This run uses the IHP SG13G2 PDK with a modified .lib file. The gates' delay, capacitance and power values were changed, so the results differ from those of the original IHP SG13G2. The other PDK files (.lef, .gds, wire RC) are unchanged.

File: src/rtl/cpu16_pkg.sv
// Shared widths and enums for the cpu16 register-file write path.
package cpu16_pkg;

  localparam int DATA_W = 16;
  localparam int ADDR_W = 2;
  localparam int NREG   = 2 ** ADDR_W;

  typedef enum logic [1:0] {
    NONE,
    MEM,
    ALU_HELD,
    ALU_DIRECT
  } wb_src_t;

  typedef enum logic {
    EMPTY,
    HELD
  } skid_state_t;

endpackage

File: src/rtl/tag_fifo.sv
// Circular FIFO of load destination tags with a flat view of every slot and
// its valid bit. The caller guarantees push only when not full (or popping)
// and pop only when not empty.
module tag_fifo #(
  parameter  int DEPTH = 2,
  parameter  int WIDTH = 2,
  localparam int PTR_W = (DEPTH > 1) ? $clog2(DEPTH) : 1,
  localparam int CNT_W = $clog2(DEPTH + 1)
) (
  input  logic                   clk,
  input  logic                   rst_n,
  input  logic                   push_i,
  input  logic                   pop_i,
  input  logic [WIDTH-1:0]       data_i,
  output logic [WIDTH-1:0]       head_o,
  output logic                   full_o,
  output logic                   empty_o,
  output logic [CNT_W-1:0]       count_o,
  output logic [DEPTH*WIDTH-1:0] entries_o,
  output logic [DEPTH-1:0]       valid_o
);

  logic [WIDTH-1:0] mem_q [DEPTH];
  logic [PTR_W-1:0] wr_ptr_q, wr_ptr_d;
  logic [PTR_W-1:0] rd_ptr_q, rd_ptr_d;
  logic [CNT_W-1:0] count_q, count_d;
  logic [DEPTH-1:0] valid_q, valid_d;

  function automatic logic [PTR_W-1:0] ptr_next(input logic [PTR_W-1:0] ptr);
    return (ptr == PTR_W'(DEPTH - 1)) ? '0 : ptr + 1'b1;
  endfunction

  // NOTE: every variable gets a default at the top of a combinational block,
  // so no path leaves it unassigned and no latch is inferred.
  always_comb begin
    wr_ptr_d = wr_ptr_q;
    rd_ptr_d = rd_ptr_q;
    count_d  = count_q;
    valid_d  = valid_q;
    if (pop_i) begin
      valid_d[rd_ptr_q] = 1'b0;
      rd_ptr_d          = ptr_next(rd_ptr_q);
    end
    // A push into the slot being popped (full + pop) must leave it valid.
    if (push_i) begin
      valid_d[wr_ptr_q] = 1'b1;
      wr_ptr_d          = ptr_next(wr_ptr_q);
    end
    if (push_i && !pop_i)      count_d = count_q + 1'b1;
    else if (pop_i && !push_i) count_d = count_q - 1'b1;
  end

  // NOTE: state registers use non-blocking assignments so every flop samples
  // the pre-edge values, independent of block ordering.
  always_ff @(posedge clk or negedge rst_n) begin
    if (!rst_n) begin
      wr_ptr_q <= '0;
      rd_ptr_q <= '0;
      count_q  <= '0;
      valid_q  <= '0;
    end else begin
      wr_ptr_q <= wr_ptr_d;
      rd_ptr_q <= rd_ptr_d;
      count_q  <= count_d;
      valid_q  <= valid_d;
    end
  end

  // NOTE: tag storage is deliberately not reset; valid_q qualifies every slot,
  // so stale contents are never observed.
  always_ff @(posedge clk) begin
    if (push_i) mem_q[wr_ptr_q] <= data_i;
  end

  always_comb begin
    entries_o = '0;
    for (int i = 0; i < DEPTH; i++) entries_o[i*WIDTH +: WIDTH] = mem_q[i];
  end

  assign head_o  = mem_q[rd_ptr_q];
  assign full_o  = (count_q == CNT_W'(DEPTH));
  assign empty_o = (count_q == '0);
  assign count_o = count_q;
  assign valid_o = valid_q;

endmodule

File: src/rtl/regfile_writeback.sv
// Single write port into the register file: merges in-order load returns with
// ALU results, tracks in-flight loads as a busy scoreboard, and serialises
// collisions through a one-entry skid buffer.
module regfile_writeback
  import cpu16_pkg::*;
#(
  parameter int QDEPTH = 2
) (
  input  logic              Clock,
  input  logic              Reset_n,
  input  logic              AluValid,
  input  logic [ADDR_W-1:0] AluRd,
  input  logic [DATA_W-1:0] AluData,
  output logic              AluReady,
  input  logic              LoadIssue,
  input  logic [ADDR_W-1:0] LoadRd,
  output logic              LoadReady,
  input  logic              MemValid,
  input  logic [DATA_W-1:0] MemData,
  output logic [ADDR_W-1:0] RD,
  output logic [DATA_W-1:0] WriteData,
  output logic              RegWrite,
  output logic [NREG-1:0]   Busy,
  output logic              Error
);

  localparam int CNT_W = $clog2(QDEPTH + 1);

  logic                     fifo_full, fifo_empty;
  logic [CNT_W-1:0]         fifo_count;
  logic [QDEPTH*ADDR_W-1:0] fifo_entries;
  logic [QDEPTH-1:0]        fifo_valid;
  logic [ADDR_W-1:0]        head_tag;
  logic                     mem_write, load_push;

  skid_state_t       state_q, state_d;
  wb_src_t           wb_src;
  logic              alu_accept;
  logic [NREG-1:0]   busy;
  logic [ADDR_W-1:0] held_rd_q, rd_q;
  logic [DATA_W-1:0] held_data_q, wdata_q;
  logic              regwrite_q, error_q;

  assign mem_write = MemValid && !fifo_empty;
  // A full FIFO still takes a new tag when the head pops in the same cycle.
  assign load_push = LoadIssue && (!fifo_full || mem_write);

  tag_fifo #(
    .DEPTH (QDEPTH),
    .WIDTH (ADDR_W)
  ) u_tag_fifo (
    .clk       (Clock),
    .rst_n     (Reset_n),
    .push_i    (load_push),
    .pop_i     (mem_write),
    .data_i    (LoadRd),
    .head_o    (head_tag),
    .full_o    (fifo_full),
    .empty_o   (fifo_empty),
    .count_o   (fifo_count),
    .entries_o (fifo_entries),
    .valid_o   (fifo_valid)
  );

  always_comb begin
    busy = '0;
    for (int i = 0; i < QDEPTH; i++) begin
      if (fifo_valid[i]) busy[fifo_entries[i*ADDR_W +: ADDR_W]] = 1'b1;
    end
  end

  always_ff @(posedge Clock or negedge Reset_n) begin
    if (!Reset_n) state_q <= EMPTY;
    else          state_q <= state_d;
  end

  always_comb begin
    state_d = state_q;
    unique case (wb_src)
      MEM:      if (alu_accept) state_d = HELD;
      ALU_HELD: state_d = EMPTY;
      default:  state_d = state_q;
    endcase
  end

  // Stalling on a busy destination keeps ALU writes behind older loads.
  always_comb begin
    AluReady   = (state_q == EMPTY) && !busy[AluRd];
    alu_accept = AluValid && AluReady;
    if (mem_write)              wb_src = MEM;
    else if (state_q == HELD)   wb_src = ALU_HELD;
    else if (alu_accept)        wb_src = ALU_DIRECT;
    else                        wb_src = NONE;
  end

  always_ff @(posedge Clock or negedge Reset_n) begin
    if (!Reset_n) begin
      held_rd_q   <= '0;
      held_data_q <= '0;
      rd_q        <= '0;
      wdata_q     <= '0;
      regwrite_q  <= 1'b0;
      error_q     <= 1'b0;
    end else begin
      regwrite_q <= (wb_src != NONE);
      unique case (wb_src)
        MEM: begin
          rd_q    <= head_tag;
          wdata_q <= MemData;
        end
        ALU_HELD: begin
          rd_q    <= held_rd_q;
          wdata_q <= held_data_q;
        end
        ALU_DIRECT: begin
          rd_q    <= AluRd;
          wdata_q <= AluData;
        end
        default: ;
      endcase
      if (wb_src == MEM && alu_accept) begin
        held_rd_q   <= AluRd;
        held_data_q <= AluData;
      end
      if (MemValid && fifo_empty) error_q <= 1'b1;
    end
  end

  assign LoadReady = (fifo_count < CNT_W'(QDEPTH));
  assign Busy      = busy;
  assign RD        = rd_q;
  assign WriteData = wdata_q;
  assign RegWrite  = regwrite_q;
  assign Error     = error_q;

endmodule

File: config.mk
export PLATFORM = ihp-sg13g2
export DESIGN_NAME = regfile_writeback
export DESIGN_NICKNAME = d
export VERILOG_FILES = /design/src/rtl/cpu16_pkg.sv /design/src/rtl/tag_fifo.sv /design/src/rtl/regfile_writeback.sv
export SDC_FILE = /design/constraint.sdc
export NUM_CORES = 1
export LEC_CHECK = 0
export ABC_AREA = 1
export BUFFER_PORTS_ARGS = -buffer_cell sg13g2_buf_2
export CAP_MARGIN = 5
export CORE_UTILIZATION = 55
export CTS_CLUSTER_SIZE = 8
export DETAILED_ROUTE_END_ITERATION = 6
export GPL_TIMING_DRIVEN = 0
export HOLD_SLACK_MARGIN = 0.08
export LIB_FILES = /design/modified/sg13g2_stdcell_typ_1p20V_25C.lib
export PLACE_DENSITY = 0.82
export SYNTH_ARGS = -nofsm -noshare
export SYNTH_HDL_FRONTEND = slang
export SYNTH_SLANG_ARGS = --single-unit
export TNS_END_PERCENT = 30
File: constraint.sdc
create_clock -name Clock -period 1.8 [get_ports Clock]
set_clock_uncertainty 0.05 [all_clocks]
set_input_delay 0.54 -clock Clock [delete_from_list [all_inputs] [get_ports Clock]]
set_output_delay 0.54 -clock Clock [all_outputs]
set_load 0.005 [all_outputs]
File: ihp-sg13g2_excerpts/config.mk
# Excerpt of ihp-sg13g2/config.mk
# The design's config.mk overrides what is set with ?=.
export DONT_USE_CELLS += \
sg13g2_lgcp_1 \
sg13g2_sighold \
sg13g2_slgcp_1 \
sg13g2_dfrbp_2
export IO_PLACER_V ?= Metal2
export IO_PLACER_H ?= Metal3
export CORE_MARGIN ?= 17.5
export PLACE_DENSITY ?= 0.65
export MIN_ROUTING_LAYER    ?= Metal2
export MAX_ROUTING_LAYER    ?= Metal5
File: ihp-sg13g2_excerpts/tech.lef
# Excerpt of ihp-sg13g2/lef/sg13g2_tech.lef
LAYER Metal2
  TYPE ROUTING ;
  DIRECTION VERTICAL ;
  PITCH 0.48 ;
  WIDTH 0.20 ;
END Metal2
LAYER Metal3
  TYPE ROUTING ;
  DIRECTION HORIZONTAL ;
  PITCH 0.42 ;
  WIDTH 0.20 ;
END Metal3
LAYER Metal4
  TYPE ROUTING ;
  DIRECTION VERTICAL ;
  PITCH 0.48 ;
  WIDTH 0.20 ;
END Metal4
LAYER Metal5
  TYPE ROUTING ;
  DIRECTION HORIZONTAL ;
  PITCH 0.42 ;
  WIDTH 0.20 ;
END Metal5
# Excerpt of ihp-sg13g2/lef/sg13g2_stdcell.lef
SITE CoreSite
  CLASS CORE ;
  SIZE 0.48 BY 3.78 ;
END CoreSite
File: ihp-sg13g2_excerpts/setRC.tcl
# Excerpt of ihp-sg13g2/setRC.tcl
# Resistance in kohm and capacitance in pF, per um of wire. Final timing uses extracted values instead.
set_layer_rc -layer Metal2 -resistance 2.53519E-03 -capacitance 1.69121E-04
set_layer_rc -layer Metal3 -resistance 1.54329E-03 -capacitance 1.82832E-04
set_layer_rc -layer Metal4 -resistance 6.31424E-04 -capacitance 1.66454E-04
set_layer_rc -layer Metal5 -resistance 6.84051E-04 -capacitance 8.57431E-05
set_wire_rc -signal -resistance 2.07259E-03 -capacitance 1.73072E-04
set_wire_rc -clock -resistance 2.48603E-03 -capacitance 1.44812E-04
File: ihp-sg13g2_excerpts/modified/cells.lib
/* Modified .lib (not the original IHP SG13G2 values) */
/* An excerpt, not the whole library; the values are the modified ones that the flow read. Cells:
   for some kinds of gate, the type with the most instances after synthesis of the first run. Some
   cells of the worst setup path after synthesis of the first run are included. Some of that path's
   arcs have their delay table, with only the index points near the path's slews and loads. Further
   tables are examples, with their first few index points only. Other cells, attributes and tables
   are omitted. */
/* /design/modified/sg13g2_stdcell_typ_1p20V_25C.lib (modified) */
library (sg13g2_stdcell_typ_1p20V_25C) {
  delay_model : table_lookup;
  capacitive_load_unit (1,pf);
  leakage_power_unit : "1pW";
  time_unit : "1ns";
  voltage_unit : "1V";
  input_threshold_pct_fall : 50;
  input_threshold_pct_rise : 50;
  nom_voltage : 1.2;
  output_threshold_pct_fall : 50;
  output_threshold_pct_rise : 50;
  slew_lower_threshold_pct_fall : 20;
  slew_lower_threshold_pct_rise : 20;
  slew_upper_threshold_pct_fall : 80;
  slew_upper_threshold_pct_rise : 80;
  power_lut_template (POWER_7x7ds1) {
    variable_1 : input_transition_time;
    variable_2 : total_output_net_capacitance;
  }
  lu_table_template (TIMING_DELAY_7x7ds1) {
    variable_1 : input_net_transition;
    variable_2 : total_output_net_capacitance;
  }
  power_lut_template (passive_POWER_7x1ds1) {
    variable_1 : input_transition_time;
  }
  cell (sg13g2_a22oi_1) {
    area : 10.8486;
    cell_leakage_power : 97.2055;
    pin (Y) {
      direction : "output";
      function : "!((A1*A2)+(B1*B2))";
      timing () {
        related_pin : "A1";
        timing_sense : negative_unate;
        timing_type : combinational;
        cell_rise (TIMING_DELAY_7x7ds1) {
          index_1 ("0.0186, 0.0966, 0.174");
          index_2 ("0.001, 0.0234");
          values ( \
            "0.0767869, 0.263481", \
            "0.11648, 0.310776", \
            "0.140084, 0.350142" \
          );
        }
      }
    }
    pin (A1) {
      direction : "input";
      capacitance : 0.00332086;
    }
    pin (A2) {
      direction : "input";
      capacitance : 0.00331239;
    }
    pin (B1) {
      direction : "input";
      capacitance : 0.00325052;
    }
    pin (B2) {
      direction : "input";
      capacitance : 0.00322647;
    }
  }
  cell (sg13g2_buf_2) {
    area : 9.072;
    cell_leakage_power : 254.163;
    pin (X) {
      direction : "output";
      function : "A";
    }
    pin (A) {
      direction : "input";
      capacitance : 0.00217399;
    }
  }
  cell (sg13g2_buf_4) {
    area : 14.5152;
    pin (X) {
      direction : "output";
      function : "A";
      timing () {
        related_pin : "A";
        timing_sense : positive_unate;
        timing_type : combinational;
        cell_fall (TIMING_DELAY_7x7ds1) {
          index_1 ("0.0186, 0.0966");
          index_2 ("0.001, 0.0936");
          values ( \
            "0.0774313, 0.157041", \
            "0.123808, 0.204668" \
          );
        }
      }
    }
    pin (A) {
      direction : "input";
      capacitance : 0.00307278;
    }
  }
  cell (sg13g2_buf_8) {
    area : 23.5872;
    pin (X) {
      direction : "output";
      function : "A";
      timing () {
        related_pin : "A";
        timing_sense : positive_unate;
        timing_type : combinational;
        cell_rise (TIMING_DELAY_7x7ds1) {
          index_1 ("0.0186, 0.0966");
          index_2 ("0.001, 0.1872, 0.312");
          values ( \
            "0.0692793, 0.159602, 0.213997", \
            "0.116161, 0.207942, 0.262152" \
          );
        }
      }
    }
    pin (A) {
      direction : "input";
      capacitance : 0.0071096;
    }
  }
  cell (sg13g2_dfrbpq_1) {
    area : 48.9888;
    cell_leakage_power : 352.256;
    pin (Q) {
      direction : "output";
      function : "IQ";
      timing () {
        related_pin : "CLK";
        timing_sense : non_unate;
        timing_type : rising_edge;
        cell_rise (TIMING_DELAY_7x7ds1) {
          index_1 ("0.0186, 0.0966, 0.174");
          index_2 ("0.001, 0.0234, 0.039");
          values ( \
            "0.204769, 0.290238, 0.346982", \
            "0.253987, 0.34021, 0.397106", \
            "0.287613, 0.373677, 0.430559" \
          );
        }
      }
    }
    pin (CLK) {
      direction : "input";
      capacitance : 0.00285277;
      internal_power () {
        rise_power (passive_POWER_7x1ds1) {
          index_1 ("0.0186, 0.0966");
          values ( \
            "0.00817463, 0.00788877" \
          );
        }
      }
    }
    pin (D) {
      direction : "input";
      capacitance : 0.00146221;
    }
    pin (RESET_B) {
      direction : "input";
      capacitance : 0.00523926;
    }
    ff (IQ,IQN) {
      clear : "RESET_B'";
      clocked_on : "CLK";
      next_state : "D";
    }
  }
  cell (sg13g2_inv_1) {
    area : 5.4432;
    cell_leakage_power : 58.593;
    pin (Y) {
      direction : "output";
      function : "!(A)";
      timing () {
        related_pin : "A";
        timing_sense : negative_unate;
        timing_type : combinational;
        cell_rise (TIMING_DELAY_7x7ds1) {
          index_1 ("0.0186, 0.0966, 0.174");
          index_2 ("0.001, 0.0234");
          values ( \
            "0.0269398, 0.111215", \
            "0.0521818, 0.166866", \
            "0.0647917, 0.210949" \
          );
        }
      }
      internal_power () {
        related_pin : "A";
        rise_power (POWER_7x7ds1) {
          index_1 ("0.0186, 0.0966");
          index_2 ("0.001, 0.0234, 0.039");
          values ( \
            "0.00147282, 0.00189395, 0.00188816", \
            "0.00147238, 0.00165952, 0.00173388" \
          );
        }
      }
    }
    pin (A) {
      direction : "input";
      capacitance : 0.00326889;
    }
  }
  cell (sg13g2_nand2_1) {
    area : 7.2576;
    cell_leakage_power : 62.5591;
    pin (Y) {
      direction : "output";
      function : "!(A*B)";
      internal_power () {
        related_pin : "B";
        rise_power (POWER_7x7ds1) {
          index_1 ("0.0186, 0.0966");
          index_2 ("0.001, 0.0234, 0.039");
          values ( \
            "0.00210997, 0.00226955, 0.00224286", \
            "0.00194495, 0.00212231, 0.00212793" \
          );
        }
      }
    }
    pin (A) {
      direction : "input";
      capacitance : 0.00323224;
    }
    pin (B) {
      direction : "input";
      capacitance : 0.00333549;
    }
  }
  cell (sg13g2_nand2_2) {
    area : 10.8864;
    pin (Y) {
      direction : "output";
      function : "!(A*B)";
      timing () {
        related_pin : "A";
        timing_sense : negative_unate;
        timing_type : combinational;
        cell_fall (TIMING_DELAY_7x7ds1) {
          index_1 ("0.0186, 0.0966, 0.174");
          index_2 ("0.001, 0.0468, 0.078");
          values ( \
            "0.0258159, 0.119493, 0.181336", \
            "0.0452577, 0.157993, 0.220588", \
            "0.0562272, 0.191434, 0.257869" \
          );
        }
      }
    }
    pin (A) {
      direction : "input";
      capacitance : 0.00626261;
    }
    pin (B) {
      direction : "input";
      capacitance : 0.00639871;
    }
  }
  cell (sg13g2_nand3_1) {
    area : 9.072;
    pin (Y) {
      direction : "output";
      function : "!(A*B*C)";
      timing () {
        related_pin : "C";
        timing_sense : negative_unate;
        timing_type : combinational;
        cell_fall (TIMING_DELAY_7x7ds1) {
          index_1 ("0.0186, 0.0966");
          index_2 ("0.001, 0.0234");
          values ( \
            "0.0531505, 0.179037", \
            "0.0770904, 0.2081" \
          );
        }
      }
    }
    pin (A) {
      direction : "input";
      capacitance : 0.00322534;
    }
    pin (B) {
      direction : "input";
      capacitance : 0.00337063;
    }
    pin (C) {
      direction : "input";
      capacitance : 0.00333667;
    }
  }
  cell (sg13g2_nand4_1) {
    area : 10.8864;
    pin (Y) {
      direction : "output";
      function : "!(A*B*C*D)";
      timing () {
        related_pin : "B";
        timing_sense : negative_unate;
        timing_type : combinational;
        cell_fall (TIMING_DELAY_7x7ds1) {
          index_1 ("0.0186, 0.0966, 0.174");
          index_2 ("0.001, 0.0234");
          values ( \
            "0.0662376, 0.231754", \
            "0.0903072, 0.261539", \
            "0.107448, 0.289783" \
          );
        }
      }
    }
    pin (A) {
      direction : "input";
      capacitance : 0.00321555;
    }
    pin (B) {
      direction : "input";
      capacitance : 0.00337158;
    }
    pin (C) {
      direction : "input";
      capacitance : 0.00339256;
    }
    pin (D) {
      direction : "input";
      capacitance : 0.00335926;
    }
  }
  cell (sg13g2_o21ai_1) {
    area : 9.072;
    cell_leakage_power : 159.566;
    pin (Y) {
      direction : "output";
      function : "!((A1+A2)*B1)";
      timing () {
        related_pin : "A2";
        timing_sense : negative_unate;
        timing_type : combinational;
        cell_rise (TIMING_DELAY_7x7ds1) {
          index_1 ("0.0186, 0.0966");
          index_2 ("0.001, 0.0234");
          values ( \
            "0.0532203, 0.196891", \
            "0.0799866, 0.229313" \
          );
        }
      }
    }
    pin (A1) {
      direction : "input";
      capacitance : 0.00273096;
    }
    pin (A2) {
      direction : "input";
      capacitance : 0.00270589;
    }
    pin (B1) {
      direction : "input";
      capacitance : 0.0025998;
    }
  }
  cell (sg13g2_tiehi) {
    area : 7.2576;
    cell_leakage_power : 80.1312;
    pin (L_HI) {
      direction : "output";
      function : "1";
    }
  }
  cell (sg13g2_xnor2_1) {
    area : 14.5152;
    cell_leakage_power : 210.348;
    pin (Y) {
      direction : "output";
      function : "!(A^B)";
      timing () {
        related_pin : "A";
        timing_sense : non_unate;
        timing_type : combinational;
        cell_rise (TIMING_DELAY_7x7ds1) {
          index_1 ("0.0186, 0.0966, 0.174");
          index_2 ("0.001, 0.0234, 0.039");
          values ( \
            "0.0565719, 0.193872, 0.287401", \
            "0.0852153, 0.227326, 0.321234", \
            "0.103009, 0.256222, 0.350941" \
          );
        }
      }
    }
    pin (A) {
      direction : "input";
      capacitance : 0.00449743;
    }
    pin (B) {
      direction : "input";
      capacitance : 0.00407065;
    }
  }
}
# results with the modified .lib
Word-level counts from Yosys, hierarchy flattened
Memory sizes are Yosys's and may differ from the RTL's.
Index checks and enable logic that the tools add are counted.
Word-level totals
  flip-flop bits (word level): 45
  bits in latches: 0
  bits in writable memories: 4
  bits in read-only memories: 0
  bits of input ports: 41
  output and inout port bits: 26
  memories: 1
Cells by class
  $add $sub $neg: 4
  multiply operators: 0
  div/mod/pow operators: 0
  magnitude comparators: 10
  eq/ne operators: 5
  shifts and indexed selects: 0
  muxes and demuxes: 27
  bitwise operators: 5
  reduce and logical (&&, ||, !) cells: 24
Memory list
  u_tag_fifo.mem_q: depth 2, width 2, rd ports 3, clocked after memory_dff 0, wr ports 1, line tag_fifo.sv:23  | logic [WIDTH-1:0] mem_q [DEPTH];
Operator list (count)
  $pmux 16 s3: 1
  $mux 2: 7
  $logic_and 1x1->1: 12
  $mux 1: 10
  $lt 2x3->1 const B: 3
  $mux 4: 2
  $eq 2x2->1 const B: 3
  $pmux 2 s3: 1
  $reduce_bool 2->1: 3
  $logic_not 1->1: 5
  $demux 1 s2: 2
  $ge 2x1->1 const B: 2
  $lt 1x2->1 const B: 2
  $or 4x4->4: 1
  $reduce_bool 3->1: 1
  $add 1x1->1 const B: 2
  $add 2x1->2 const B: 1
  $and 2x2->2: 1
  $bmux 1 s2: 1
  $demux 1 s1: 2
  $eq 2x1->1 const B: 1
  $ge 1x1->1 const B: 2
  $logic_not 2->1: 1
  $lt 2x2->1 const B: 1
  other kinds (8): 8

Depth between registers and ports, before layout
Gate-level depths: netlist of the first run.
  depth in word-level cells: 18
  gate-level depth with buffers: 14

By module
Synthesis of the first run repeated with hierarchy kept, for this count alone.
Unflattened totals
  cell total of the unflattened synthesis: 396
  area total of the unflattened synthesis: 5316.2 sq um
By module, submodules not included
  regfile_writeback: instances 1, cells each 349, area each 4485.2 sq um
  tag_fifo: instances 1, cells each 47, area each 831.0 sq um

Worst setup path after synthesis of the first run
Ideal clock, no wire load.
  path kind: input-to-reg
  start: in AluRd[0]
  end: reg held_data_q[2]
  arrival time: 1353 ps
  required time: 1585 ps
  setup slack: 233 ps
  cell stages on the path: 9
  buffers on the path: 2
  path through: inv_1 -> nand3_1 -> nand3_1 -> nand4_1 -> inv_1 -> buf_8 -> nand2_2 -> buf_4 -> o21ai_1
On the way
  word-level cells in the longest chain between the ends: 10
RTL lines
  start, declared: line regfile_writeback.sv:12  | input logic [ADDR_W-1:0] AluRd,
  $bmux 1 s2 (*): line regfile_writeback.sv:88  | AluReady = (state_q == EMPTY) && !busy[AluRd];
  $mux 1 (implied by the code) (*): line regfile_writeback.sv:88
  $logic_not 1->1 (*): line regfile_writeback.sv:88
  $logic_and 1x1->1 (*): line regfile_writeback.sv:88
  $logic_and 1x1->1 (*): line regfile_writeback.sv:89  | alu_accept = AluValid && AluReady;
  $mux 2: line regfile_writeback.sv:92  | else if (alu_accept) wb_src = ALU_DIRECT;
  $mux 2: line regfile_writeback.sv:91  | else if (state_q == HELD) wb_src = ALU_HELD;
  $mux 2: line regfile_writeback.sv:90  | if (mem_write) wb_src = MEM;
  $eq 2x1->1: line regfile_writeback.sv:121  | if (wb_src == MEM && alu_accept) begin
  $logic_and 1x1->1 (*): line regfile_writeback.sv:121
  end signal, assigned: line regfile_writeback.sv:123  | held_data_q <= AluData;
  end, declared: line regfile_writeback.sv:41  | logic [DATA_W-1:0] held_data_q, wdata_q;
Every way passes the cells marked *; elsewhere a longest branch is shown, timed or not. The select of a mux whose other input is x is not followed.
A chain may end at the register's enable or synchronous reset.

Use of the excerpt's cells after synthesis of the first run
Instances and area
  inv_1: count 109, area 593.3 sq um
  nand2_1: count 106, area 769.3 sq um
  dfrbpq_1: count 49, area 2400.5 sq um
  o21ai_1: count 44, area 399.2 sq um
  nand3_1: count 36, area 326.6 sq um
  buf_2: count 5, area 45.4 sq um
  buf_4: count 4, area 58.1 sq um
  xnor2_1: count 3, area 43.5 sq um
  nand4_1: count 3, area 32.7 sq um
  buf_8: count 2, area 47.2 sq um
  nand2_2: count 2, area 21.8 sq um
  a22oi_1: count 1, area 10.8 sq um
  tiehi: count 1, area 7.3 sq um
  other types (3): count 25, area 219.5 sq um
  all cells: count 390, area 4975.0 sq um

Slew, load and delay along the worst setup path after synthesis of the first run
Ideal clock, no wire load.
Launch
  path kind: input-to-reg
  arrival at the input port: 0.5400 ns
Arc by arc
  inv_1: arc A->Y, edge in and out fall->rise, slew at the input 0.0000 ns, load capacitance 0.0098 pF, cell delay 0.0510 ns, arrival at the output 0.5910 ns
  nand3_1: arc C->Y, edge in and out rise->fall, slew at the input 0.0574 ns, load capacitance 0.0032 pF, cell delay 0.0776 ns, arrival at the output 0.6686 ns
  nand3_1: arc A->Y, edge in and out fall->rise, slew at the input 0.0530 ns, load capacitance 0.0070 pF, cell delay 0.0514 ns, arrival at the output 0.7200 ns
  nand4_1: arc B->Y, edge in and out rise->fall, slew at the input 0.0476 ns, load capacitance 0.0064 pF, cell delay 0.1156 ns, arrival at the output 0.8356 ns
  inv_1: arc A->Y, edge in and out fall->rise, slew at the input 0.1025 ns, load capacitance 0.0091 pF, cell delay 0.0956 ns, arrival at the output 0.9312 ns
  buf_8: arc A->X, edge in and out rise->rise, slew at the input 0.0783 ns, load capacitance 0.0358 pF, cell delay 0.1222 ns, arrival at the output 1.0535 ns
  nand2_2: arc A->Y, edge in and out rise->fall, slew at the input 0.0418 ns, load capacitance 0.0279 pF, cell delay 0.0900 ns, arrival at the output 1.1435 ns
  buf_4: arc A->X, edge in and out fall->fall, slew at the input 0.0918 ns, load capacitance 0.0268 pF, cell delay 0.1434 ns, arrival at the output 1.2869 ns
  o21ai_1: arc A2->Y, edge in and out fall->rise, slew at the input 0.0462 ns, load capacitance 0.0014 pF, cell delay 0.0656 ns, arrival at the output 1.3526 ns
End of the path
  arrival time: 1.3526 ns
  required time: 1.5853 ns
  setup slack: 0.2328 ns

# results with the modified .lib
==> results of run 1 <==
[state kept, by name (all words and copies together) (netlist names)]
name and count:
Error 1, RD 2, RegWrite 1, WriteData 16, held_data_q 16, held_rd_q 2
state_q 1, u_tag_fifo.count_o 2, u_tag_fifo.mem_q 4, u_tag_fifo.rd_ptr_q 1, u_tag_fifo.valid_o 2, u_tag_fifo.wr_ptr_q 1
[critical path, stage by stage (launching register included)]
cell and delay [ns]:
dfrbpq_2 0.30, inv_2 0.06, nand3_1 0.07, nand3_1 0.10, nand3_1 0.07, nand4_1 0.17
inv_1 0.13, buf_8 0.13, buf_16 0.08, nand2_2 0.05, buf_8 0.12, buf_16 0.10
buf_16 0.09, o21ai_1 0.09
[repair_timing]
| action | CTS | global route |
|---|---|---|
| pin swaps | 1 | 7 |
| gates resized for setup | 24 | 27 |
| endpoints found under the setup margin | 28 | 30 |
| hold buffers | 0 | 0 |
| setup buffers | 8 | 10 |
[power by group through the flow]
stage / Clock, mW / Sequential (mW) / Combinational (mW)
floorplan: 0 / 1.78 / 0.951
global placement: 0 / 1.79 / 1.35
detailed placement: 0 / 1.81 / 1.44
CTS: 0.454 / 1.79 / 1.51
global route: 0.493 / 1.84 / 1.87
finish: 0.442 / 1.80 / 1.66
[placed cells by master, fill, tap and decap left out, types with 5 or more instances in the layout]
master	instances
buf_1	27
buf_16	7
buf_2	79
buf_4	16
buf_8	6
dfrbpq_1	44
dfrbpq_2	5
inv_1	106
nand2_1	104
nand2b_1	21
nand3_1	36
o21ai_1	44
[layer usage]
layer / vias to the layer above / share of wire / GRT usage
Metal1: 1432 / - / -
Metal2: 1226 / 0.53 / 0.239
Metal3: 170 / 0.38 / 0.121
Metal4: 0 / 0.085 / 0
Metal5: - / 0 / 0
[cells by family after synthesis]
logic type	Yosys count	synth area share
DFF	49	0.482
xor gates and xnor gates	3	0.00875
AOI/OAI and AO/OA	45	0.0824
and+or+nand+nor	168	0.270
other	1	0.00146
buffers and inverters	124	0.155
[metrics by stage]
| stage | power [mW] | utilization | hold slack [ns] |
|---|---|---|---|
| after floorplan | 2.73 | - | 0.276 |
| after global placement | 3.14 | 0.652 | 0.288 |
| after detailed placement | 3.25 | 0.671 | 0.291 |
| after CTS | 3.76 | 0.715 | 0.313 |
| after global routing | 4.20 | 0.753 | 0.329 |
| final | 3.90 | 0.753 | 0.311 |
[layout make-up]
type	instances	share of cell area
Timing Repair Buffer	106	0.174
Multi-Input combinational cell	216	0.279
Sequential cell	49	0.373
Tie cell	4	0.00449
Inverter	111	0.0955
Buffer	13	0.0379
Clock buffer	16	0.0359
[how the worst max path moves through the flow]
stage,from,end,slack [ns],cells past startpoint
final,u_tag_fifo.mem_q[1][0]$_DFFE_PP_,held_data_q[13]$_DFFE_PN0P_,0.02,13
after global placement,AluRd[0],held_data_q[8]$_DFFE_PN0P_,-0.06,10
after CTS,u_tag_fifo.mem_q[1][0]$_DFFE_PP_,held_data_q[13]$_DFFE_PN0P_,0.01,13
after floorplan,AluRd[0],held_data_q[2]$_DFFE_PN0P_,0.23,9
after global routing,u_tag_fifo.mem_q[1][0]$_DFFE_PP_,AluReady,-0.11,7
after detailed placement,AluRd[0],held_data_q[13]$_DFFE_PN0P_,-0.76,13
==> impl_metrics.tcl, run 1 <==
set metrics [dict create \
    numCtsBuffers 9 \
    drv_slew 0 \
    combPwrFrac 0.426 \
    fin_crit_sh 0.988 \
    drc 0 \
    post-route-cell-area_sq_um 6460 \
    fp.dieW_um 130 \
    syn_inst 390 \
    cts_buffer_depth 2 \
    post-place-ws_ns -0.761 \
    finalHoldViolCount 0 \
    drive_gt1_frac 0.237 \
    grt_max_degree 9 \
    path_class "reg -> reg" \
    die_h_um 130 \
    synth_cell_type_count 16 \
    cp-end-kind "flip-flop" \
    worstReg2RegEnd "held_data_q[13]$_DFFE_PN0P_" \
    fp.coreArea_sq_um 8580 \
    worstMarginPinSlew_ns 0.330 \
    synthMostInstantiatedCell "inv_1" \
    holdCritStartpoint "held_data_q[14]$_DFFE_PN0P_" \
    drv_cap 0 \
    drt-metal2-wl_um 5990 \
    die-area_sq_um 16900 \
    wire_per_inst_um 21.9 \
    yosys-top-cells-count "109 x inv_1, 106 x nand2_1, 49 x dfrbpq_1" \
    yosysTopAreaCell "dfrbpq_1" \
    clockPowerShare 0.113 \
    holdPathEnd "held_data_q[14]$_DFFE_PN0P_" \
    ys_top_cells_by_area "dfrbpq_1 48%, nand2_1 15%, inv_1 12%" \
    finalWeightedCongestion 0.507 \
    fin_crit_ns 1.78 \
    powerDensity_nw_per_um2 604 \
    num_antenna_cells 0 \
    clk_pin_slew_ns 0.06 \
    grt_pass1_vias 2620 \
    dr_wl_metal3_um 4340 \
    seq_area_frac_synth 0.482 \
    ant_nets 0 \
    reg2reg_slack_ns 0.02 \
    dr.pass1.iters 4 \
    r2r-start "u_tag_fifo.mem_q[1][0]$_DFFE_PP_" \
    internal_power_mw 2.52 \
    stdcell_count 515 \
    n_fill_cell 376 \
    htree_num_levels 3 \
    metal4_length_um 963 \
    placed_area_sq_um 5760 \
    multi_input_area_sq_um 1800 \
    p_leak_nw 223 \
    rows 24 \
    dpl.cell_count 481 \
    cp.arrival_ns 1.85 \
    fin_ws_ns 0.0207 \
    cts_root_buffer "buf_4" \
    syn_area_sq_um 4980 \
    taps 0 \
    grt_antenna_before_repair 0 \
    tritoncts "done" \
    syn_area_per_cell_sq_um 12.8 \
    status "completed" \
    clock-sinks 49 \
    gr-total-overflow 0 \
    rr_worst_depth 13 \
    routed-via-count 2828 \
    nets 551 \
    drv_fanout 0 \
    synth_flop_cell "dfrbpq_1" \
    worst_ir_drop_vdd_mv 6.45 \
    power_frac_seq 0.461 \
    hold_path.class "reg -> reg" \
    rsz0062_at_grt "yes" \
    hpwlAfterDp_um 8150 \
    vias_per_cell 5.49 \
    io_buffers 66 \
    max_clock_freq_mhz 562 \
    pin_count 67 \
    grt_pass1_wl_um 16500 \
    drt_iter0_markers 239 \
    synth.top_cell.area_share 0.482 \
    setup_tns_ns 0 \
    relSlewSlack 0.868 \
    p_sw_mw 1.39 \
    clk_latency_ns 0.29 \
    final-setup-viol-count 0 \
    swShare 0.355 \
    path_max_fanout 8 \
    wirelength_um 11300 \
    regArea_sq_um 2410 \
    yosys_warnings 1 \
    start_util 0.580 \
    cp.required_ns 1.87 \
    ys_seq_elements 49 \
    startpoint_type "flip-flop" \
    holdPathStages 2 \
    gr-usage-all-layers 0.0862 \
    areaGrowthSynthToFinish_pct 29.9 \
]
No activity file was read; power rests on OpenSTA's default activity.
==> run 2: changes to the inputs <==
--- a/config.mk
+++ b/config.mk
@@ -6,15 +6,15 @@
 export NUM_CORES = 1
 export LEC_CHECK = 0
 export ABC_AREA = 1
-export BUFFER_PORTS_ARGS = -buffer_cell sg13g2_buf_2
 export CAP_MARGIN = 5
 export CORE_UTILIZATION = 55
 export CTS_CLUSTER_SIZE = 8
 export DETAILED_ROUTE_END_ITERATION = 6
+export DONT_BUFFER_PORTS = 1
 export GPL_TIMING_DRIVEN = 0
 export HOLD_SLACK_MARGIN = 0.08
 export LIB_FILES = /design/modified/sg13g2_stdcell_typ_1p20V_25C.lib
-export PLACE_DENSITY = 0.82
+export PLACE_DENSITY = 0.73
 export SYNTH_ARGS = -nofsm -noshare
 export SYNTH_HDL_FRONTEND = slang
 export SYNTH_SLANG_ARGS = --single-unit
==> constraint.sdc (replaced) <==
create_clock -name Clock -period 1.65 [get_ports Clock]
set_clock_uncertainty 0.05 [all_clocks]
set_input_delay 0.495 -clock Clock [delete_from_list [all_inputs] [get_ports Clock]]
set_output_delay 0.495 -clock Clock [all_outputs]
set_load 0.005 [all_outputs]
# results with the modified .lib
==> impl_metrics.tcl, run 2 (same netlist as run 1, synthesis figures left out) <==
set metrics [dict create \
    htree_num_levels 3 \
    path_class "reg -> reg" \
    fp.coreArea_sq_um 8580 \
    relSlewSlack 0.910 \
    clk_pin_slew_ns 0.06 \
    wire_per_inst_um 24.0 \
    io_buffers 0 \
    dr.pass1.iters 4 \
    status "complete, but fails checks" \
    wirelength_um 10500 \
    taps 0 \
    grt_pass1_vias 2356 \
    vias_per_cell 5.54 \
    drv_cap 0 \
    worstMarginPinSlew_ns 0.225 \
    failed_checks "setup timing" \
    grt_max_degree 46 \
    n_fill_cell 429 \
    final-setup-viol-count 33 \
    slowest_delay_ns 0.29 \
    drc 0 \
    drt_iter0_markers 226 \
    fp.dieW_um 130 \
    cp.required_ns 1.72 \
    finalWeightedCongestion 0.525 \
    finalPower_mw 4.15 \
    rsz0062_at_grt "yes" \
    pin_count 67 \
    hold_path.class "in -> reg" \
    worst_ir_drop_vdd_mv 5.99 \
    cp-end-kind "flip-flop" \
    hpwlAfterDp_um 7280 \
    cp_slowest_cell "dfrbpq_2" \
    fin_crit_ns 1.78 \
    mostFrequentLayoutCells "99 x nand2_1, 98 x inv_1, 44 x dfrbpq_1, 44 x o21ai_1, 36 x nand3_1" \
    final_common_cell "nand2_1" \
    areaGrowthSynthToFinish_pct 18.2 \
    max_clock_freq_mhz 561 \
    timing.hold.ws_ns 0.263 \
    cp.arrival_ns 1.86 \
    num_antenna_cells 0 \
    cts_root_buffer "buf_4" \
    drv_fanout 0 \
    cts_buffer_depth 2 \
    routed-via-count 2423 \
    rows 24 \
    cp_top_family "buffers and inverters" \
    drive_gt1_frac 0.158 \
    start_util 0.580 \
    clock-sinks 49 \
    multi_input_area_sq_um 1820 \
    cp_num_buf_inv 7 \
    crit_chain "buf_1 > nand3_1 > nand3_1 > nand3_1 > nand4_1 > inv_1 > buf_8 > buf_16 > nand2_2 > buf_8 > buf_16 > buf_1 > o21ai_1" \
    grt_pass1_wl_um 15900 \
    gr-total-overflow 0 \
    hold_buffers 0 \
    drv_slew 0 \
    nets 473 \
    fin_ws_ns -0.134 \
    regArea_sq_um 2410 \
    die_h_um 130 \
    die-area_sq_um 16900 \
    ant_nets 0 \
    grt_antenna_before_repair 0 \
    fin_crit_sh 1.08 \
    tritoncts "done" \
    clk_latency_ns 0.29 \
    startpoint_type "flip-flop" \
    p_leak_nw 254 \
    path_max_fanout 5 \
    numCtsBuffers 9 \
    gr-usage-all-layers 0.0847 \
    crit_top_cell "nand3_1" \
    finalHoldViolCount 0 \
    powerDensity_nw_per_um2 706 \
]
## run 2: changes by cell type in the layout (fill, tap and decap cells not counted), sizes merged
cell	change
buf	-78
## run 2: final cells by class
type | instances | area share
Buffer | 13 | 0.0457
Inverter | 111 | 0.107
Multi-Input combinational cell | 216 | 0.310
Clock buffer | 16 | 0.0395
Tie cell | 4 | 0.00494
Sequential cell | 49 | 0.410
Timing Repair Buffer | 28 | 0.0830
## run 2: final timing paths
check / endpoint / from / slack (ns) / depth (start not counted)
worst max-delay path: held_rd_q[0]$_DFFE_PN0P_ / u_tag_fifo.mem_q[1][1]$_DFFE_PP_ / -0.13 / 13
worst min-delay path: held_data_q[12]$_DFFE_PN0P_ / AluData[12] / 0.26 / 2
worst max register to register: held_rd_q[0]$_DFFE_PN0P_ / u_tag_fifo.mem_q[1][1]$_DFFE_PP_ / -0.13 / 13
worst min register to register: held_data_q[8]$_DFFE_PN0P_ / held_data_q[8]$_DFFE_PN0P_ / 0.31 / 2
max in group asynchronous: WriteData[6]$_DFFE_PN0P_ / Reset_n / 1.23 / 0
min in group asynchronous: WriteData[7]$_DFFE_PN0P_ / Reset_n / 0.28 / 0
## run 2: what timing repair did
item | in CTS | in global routing
setup buffers | 11 | 3
cloned | 0 | 0
pin swaps | 8 | 5
resized for setup | 48 | 22
endpoints found under the setup margin | 36 | 36
## run 2: stage by stage
step | util | instance area [sq um] | cells | setup WS [ns] | setup TNS [ns]
2_1_floorplan | - | 5000 | 393 | 0.128 | 0
3_3_place_gp | 0.582 | 5000 | 393 | -0.0730 | -1.55
3_5_place_dp | 0.594 | 5100 | 407 | -0.684 | -16.81
4_1_cts | 0.668 | 5730 | 434 | -0.0294 | -0.286
5_1_grt | 0.685 | 5880 | 437 | -0.231 | -5.78
6_report | 0.685 | 5880 | 437 | -0.134 | -2.08
## run 2: per-layer routing
layer | vias up | wire length [um] | track usage
Metal5 | - | 42 | 0
Metal4 | 8 | 283 | 0
Metal3 | 65 | 4500 | 0.129
Metal2 | 1078 | 5650 | 0.222
Metal1 | 1272 | - | -
## run 2: power breakdown
group	total, mW	switching [mW]	internal (mW)
sequential	2.01	0.255	1.75
clock	0.489	0.278	0.211
combinational	1.65	0.933	0.719
total	4.15	1.47	2.68
==> run 3: changes to the inputs <==
--- a/config.mk
+++ b/config.mk
@@ -6,15 +6,16 @@
 export NUM_CORES = 1
 export LEC_CHECK = 0
 export ABC_AREA = 1
+export BUFFER_PORTS_ARGS = -buffer_cell sg13g2_buf_2
 export CAP_MARGIN = 5
+export CORE_ASPECT_RATIO = 0.6
 export CORE_UTILIZATION = 55
 export CTS_CLUSTER_SIZE = 8
 export DETAILED_ROUTE_END_ITERATION = 6
-export DONT_BUFFER_PORTS = 1
 export GPL_TIMING_DRIVEN = 0
 export HOLD_SLACK_MARGIN = 0.08
 export LIB_FILES = /design/modified/sg13g2_stdcell_typ_1p20V_25C.lib
-export PLACE_DENSITY = 0.73
+export PLACE_DENSITY = 0.82
 export SYNTH_ARGS = -nofsm -noshare
 export SYNTH_HDL_FRONTEND = slang
 export SYNTH_SLANG_ARGS = --single-unit
# results with the modified .lib
==> impl_metrics.tcl, run 3 (same netlist as run 1, synthesis figures left out) <==
set metrics [dict create \
    status "complete, but fails checks" \
    failed_checks "setup timing" \
    rsz0062_at_grt "yes" \
    path_max_fanout 5 \
    startpoint_type "flip-flop" \
    powerDensity_nw_per_um2 675 \
    gr-usage-all-layers 0.101 \
    die-area_sq_um 17100 \
    fp.dieW_um 158 \
    nets 563 \
    grt_antenna_before_repair 0 \
    cp-end-kind "flip-flop" \
    ant_nets 0 \
    hold_buffers 0 \
    pin_count 67 \
    areaGrowthSynthToFinish_pct 37.1 \
    drv_cap 0 \
    timing.hold.ws_ns 0.311 \
    fin_ws_ns -0.123 \
    cp_slowest_cell "dfrbpq_2" \
    utilization 0.776 \
    numCtsBuffers 9 \
    wirelength_um 13000 \
    path_class "reg -> reg" \
    drv_fanout 0 \
    hpwlAfterDp_um 8300 \
    finalWeightedCongestion 0.528 \
    drt_iter0_markers 214 \
    routed-via-count 2913 \
    vias_per_cell 5.53 \
    p_leak_nw 223 \
    clk_latency_ns 0.29 \
    tritoncts "done" \
    wire_per_inst_um 24.7 \
    worst_ir_drop_vdd_mv 37.6 \
    drive_gt1_frac 0.324 \
    clock-sinks 49 \
    setup_tns_ns -3.22 \
    placed_area_sq_um 5750 \
    gr-total-overflow 0 \
    num_antenna_cells 0 \
    cp.arrival_ns 1.87 \
    mostFrequentLayoutCells "88 x inv_1, 79 x nand2_1, 77 x buf_2" \
    slowest_delay_ns 0.28 \
    cts_buffer_depth 2 \
    cp.required_ns 1.75 \
    final_common_cell "inv_1" \
    crit_chain "buf_1 > nand3_1 > nand3_1 > nand3_1 > nand4_1 > inv_2 > buf_8 > buf_16 > nand2_2 > buf_8 > buf_1 > buf_2 > nand2_1 > o21ai_1" \
    final-setup-viol-count 37 \
    rows 19 \
    post-route-cell-area_sq_um 6820 \
    fin_crit_sh 1.07 \
    fp.coreArea_sq_um 8790 \
    clk_pin_slew_ns 0.07 \
    finalHoldViolCount 0 \
    dr.pass1.iters 4 \
    htree_num_levels 3 \
    drv_slew 0 \
    fin_crit_ns 1.77 \
    max_clock_freq_mhz 564 \
    die_h_um 109 \
    relSlewSlack 0.873 \
    grt_pass1_vias 2972 \
    post-place-ws_ns -0.907 \
    grt_max_degree 9 \
    cts_root_buffer "buf_4" \
    hold_path.class "reg -> reg" \
    taps 0 \
    grt_pass1_wl_um 19500 \
    crit_top_cell "nand3_1" \
    io_buffers 66 \
    start_util 0.566 \
    worstMarginPinSlew_ns 0.318 \
    drc 0 \
]
## run 3: critical path: cells and delay by family, from the launching register on
kind	cells	cell delay [ns]
buffers and inverters	7	0.77
DFF	1	0.28
AOI/OAI and AO/OA	1	0.04
and+or+nand+nor	6	0.49
## run 3: stage by stage
step           std cells  power [mW]
4_1_cts              521        4.33
3_3_place_gp         459        3.42
6_report             527        4.60
3_5_place_dp         480        3.55
2_1_floorplan        393        2.97
5_1_grt              527        4.94
## run 3: timing repair
item | CTS | global route
pin swaps | 10 | 6
setup endpoints to repair | 37 | 38
gates resized for setup | 69 | 43
setup buffers | 25 | 7
## run 3: cell type report
class | count | area (sq um)
Sequential cell | 49 | 2410
Timing Repair Buffer | 118 | 1310
Buffer | 13 | 294
Fill cell | 370 | 1970
Clock buffer | 16 | 232
Tie cell | 4 | 29.0
Inverter | 111 | 650
Multi-Input combinational cell | 216 | 1890
## run 3: path summary, 6_finish.rpt
kind	slack, ns	to	cells past startpoint	start
min in group asynchronous	0.62	held_data_q[7]$_DFFE_PN0P_	2	Reset_n
max	-0.12	held_data_q[3]$_DFFE_PN0P_	14	u_tag_fifo.mem_q[1][1]$_DFFE_PP_
min	0.31	held_data_q[13]$_DFFE_PN0P_	2	held_data_q[13]$_DFFE_PN0P_
min reg2reg	0.31	held_data_q[13]$_DFFE_PN0P_	2	held_data_q[13]$_DFFE_PN0P_
max in group asynchronous	0.45	RegWrite$_DFF_PN0_	3	Reset_n
max reg2reg	-0.12	held_data_q[3]$_DFFE_PN0P_	14	u_tag_fifo.mem_q[1][1]$_DFFE_PP_
## run 3: where the power goes
group	switching (mW)	total (mW)	internal [mW]
Sequential	0.216	1.97	1.75
Clock	0.279	0.490	0.211
Combinational	1.22	2.15	0.923
## run 3: layer usage
metal,global-route usage,wire (um)
Metal5,0,91
Metal4,0.00310,1170
Metal3,0.171,5710
Metal2,0.235,6050
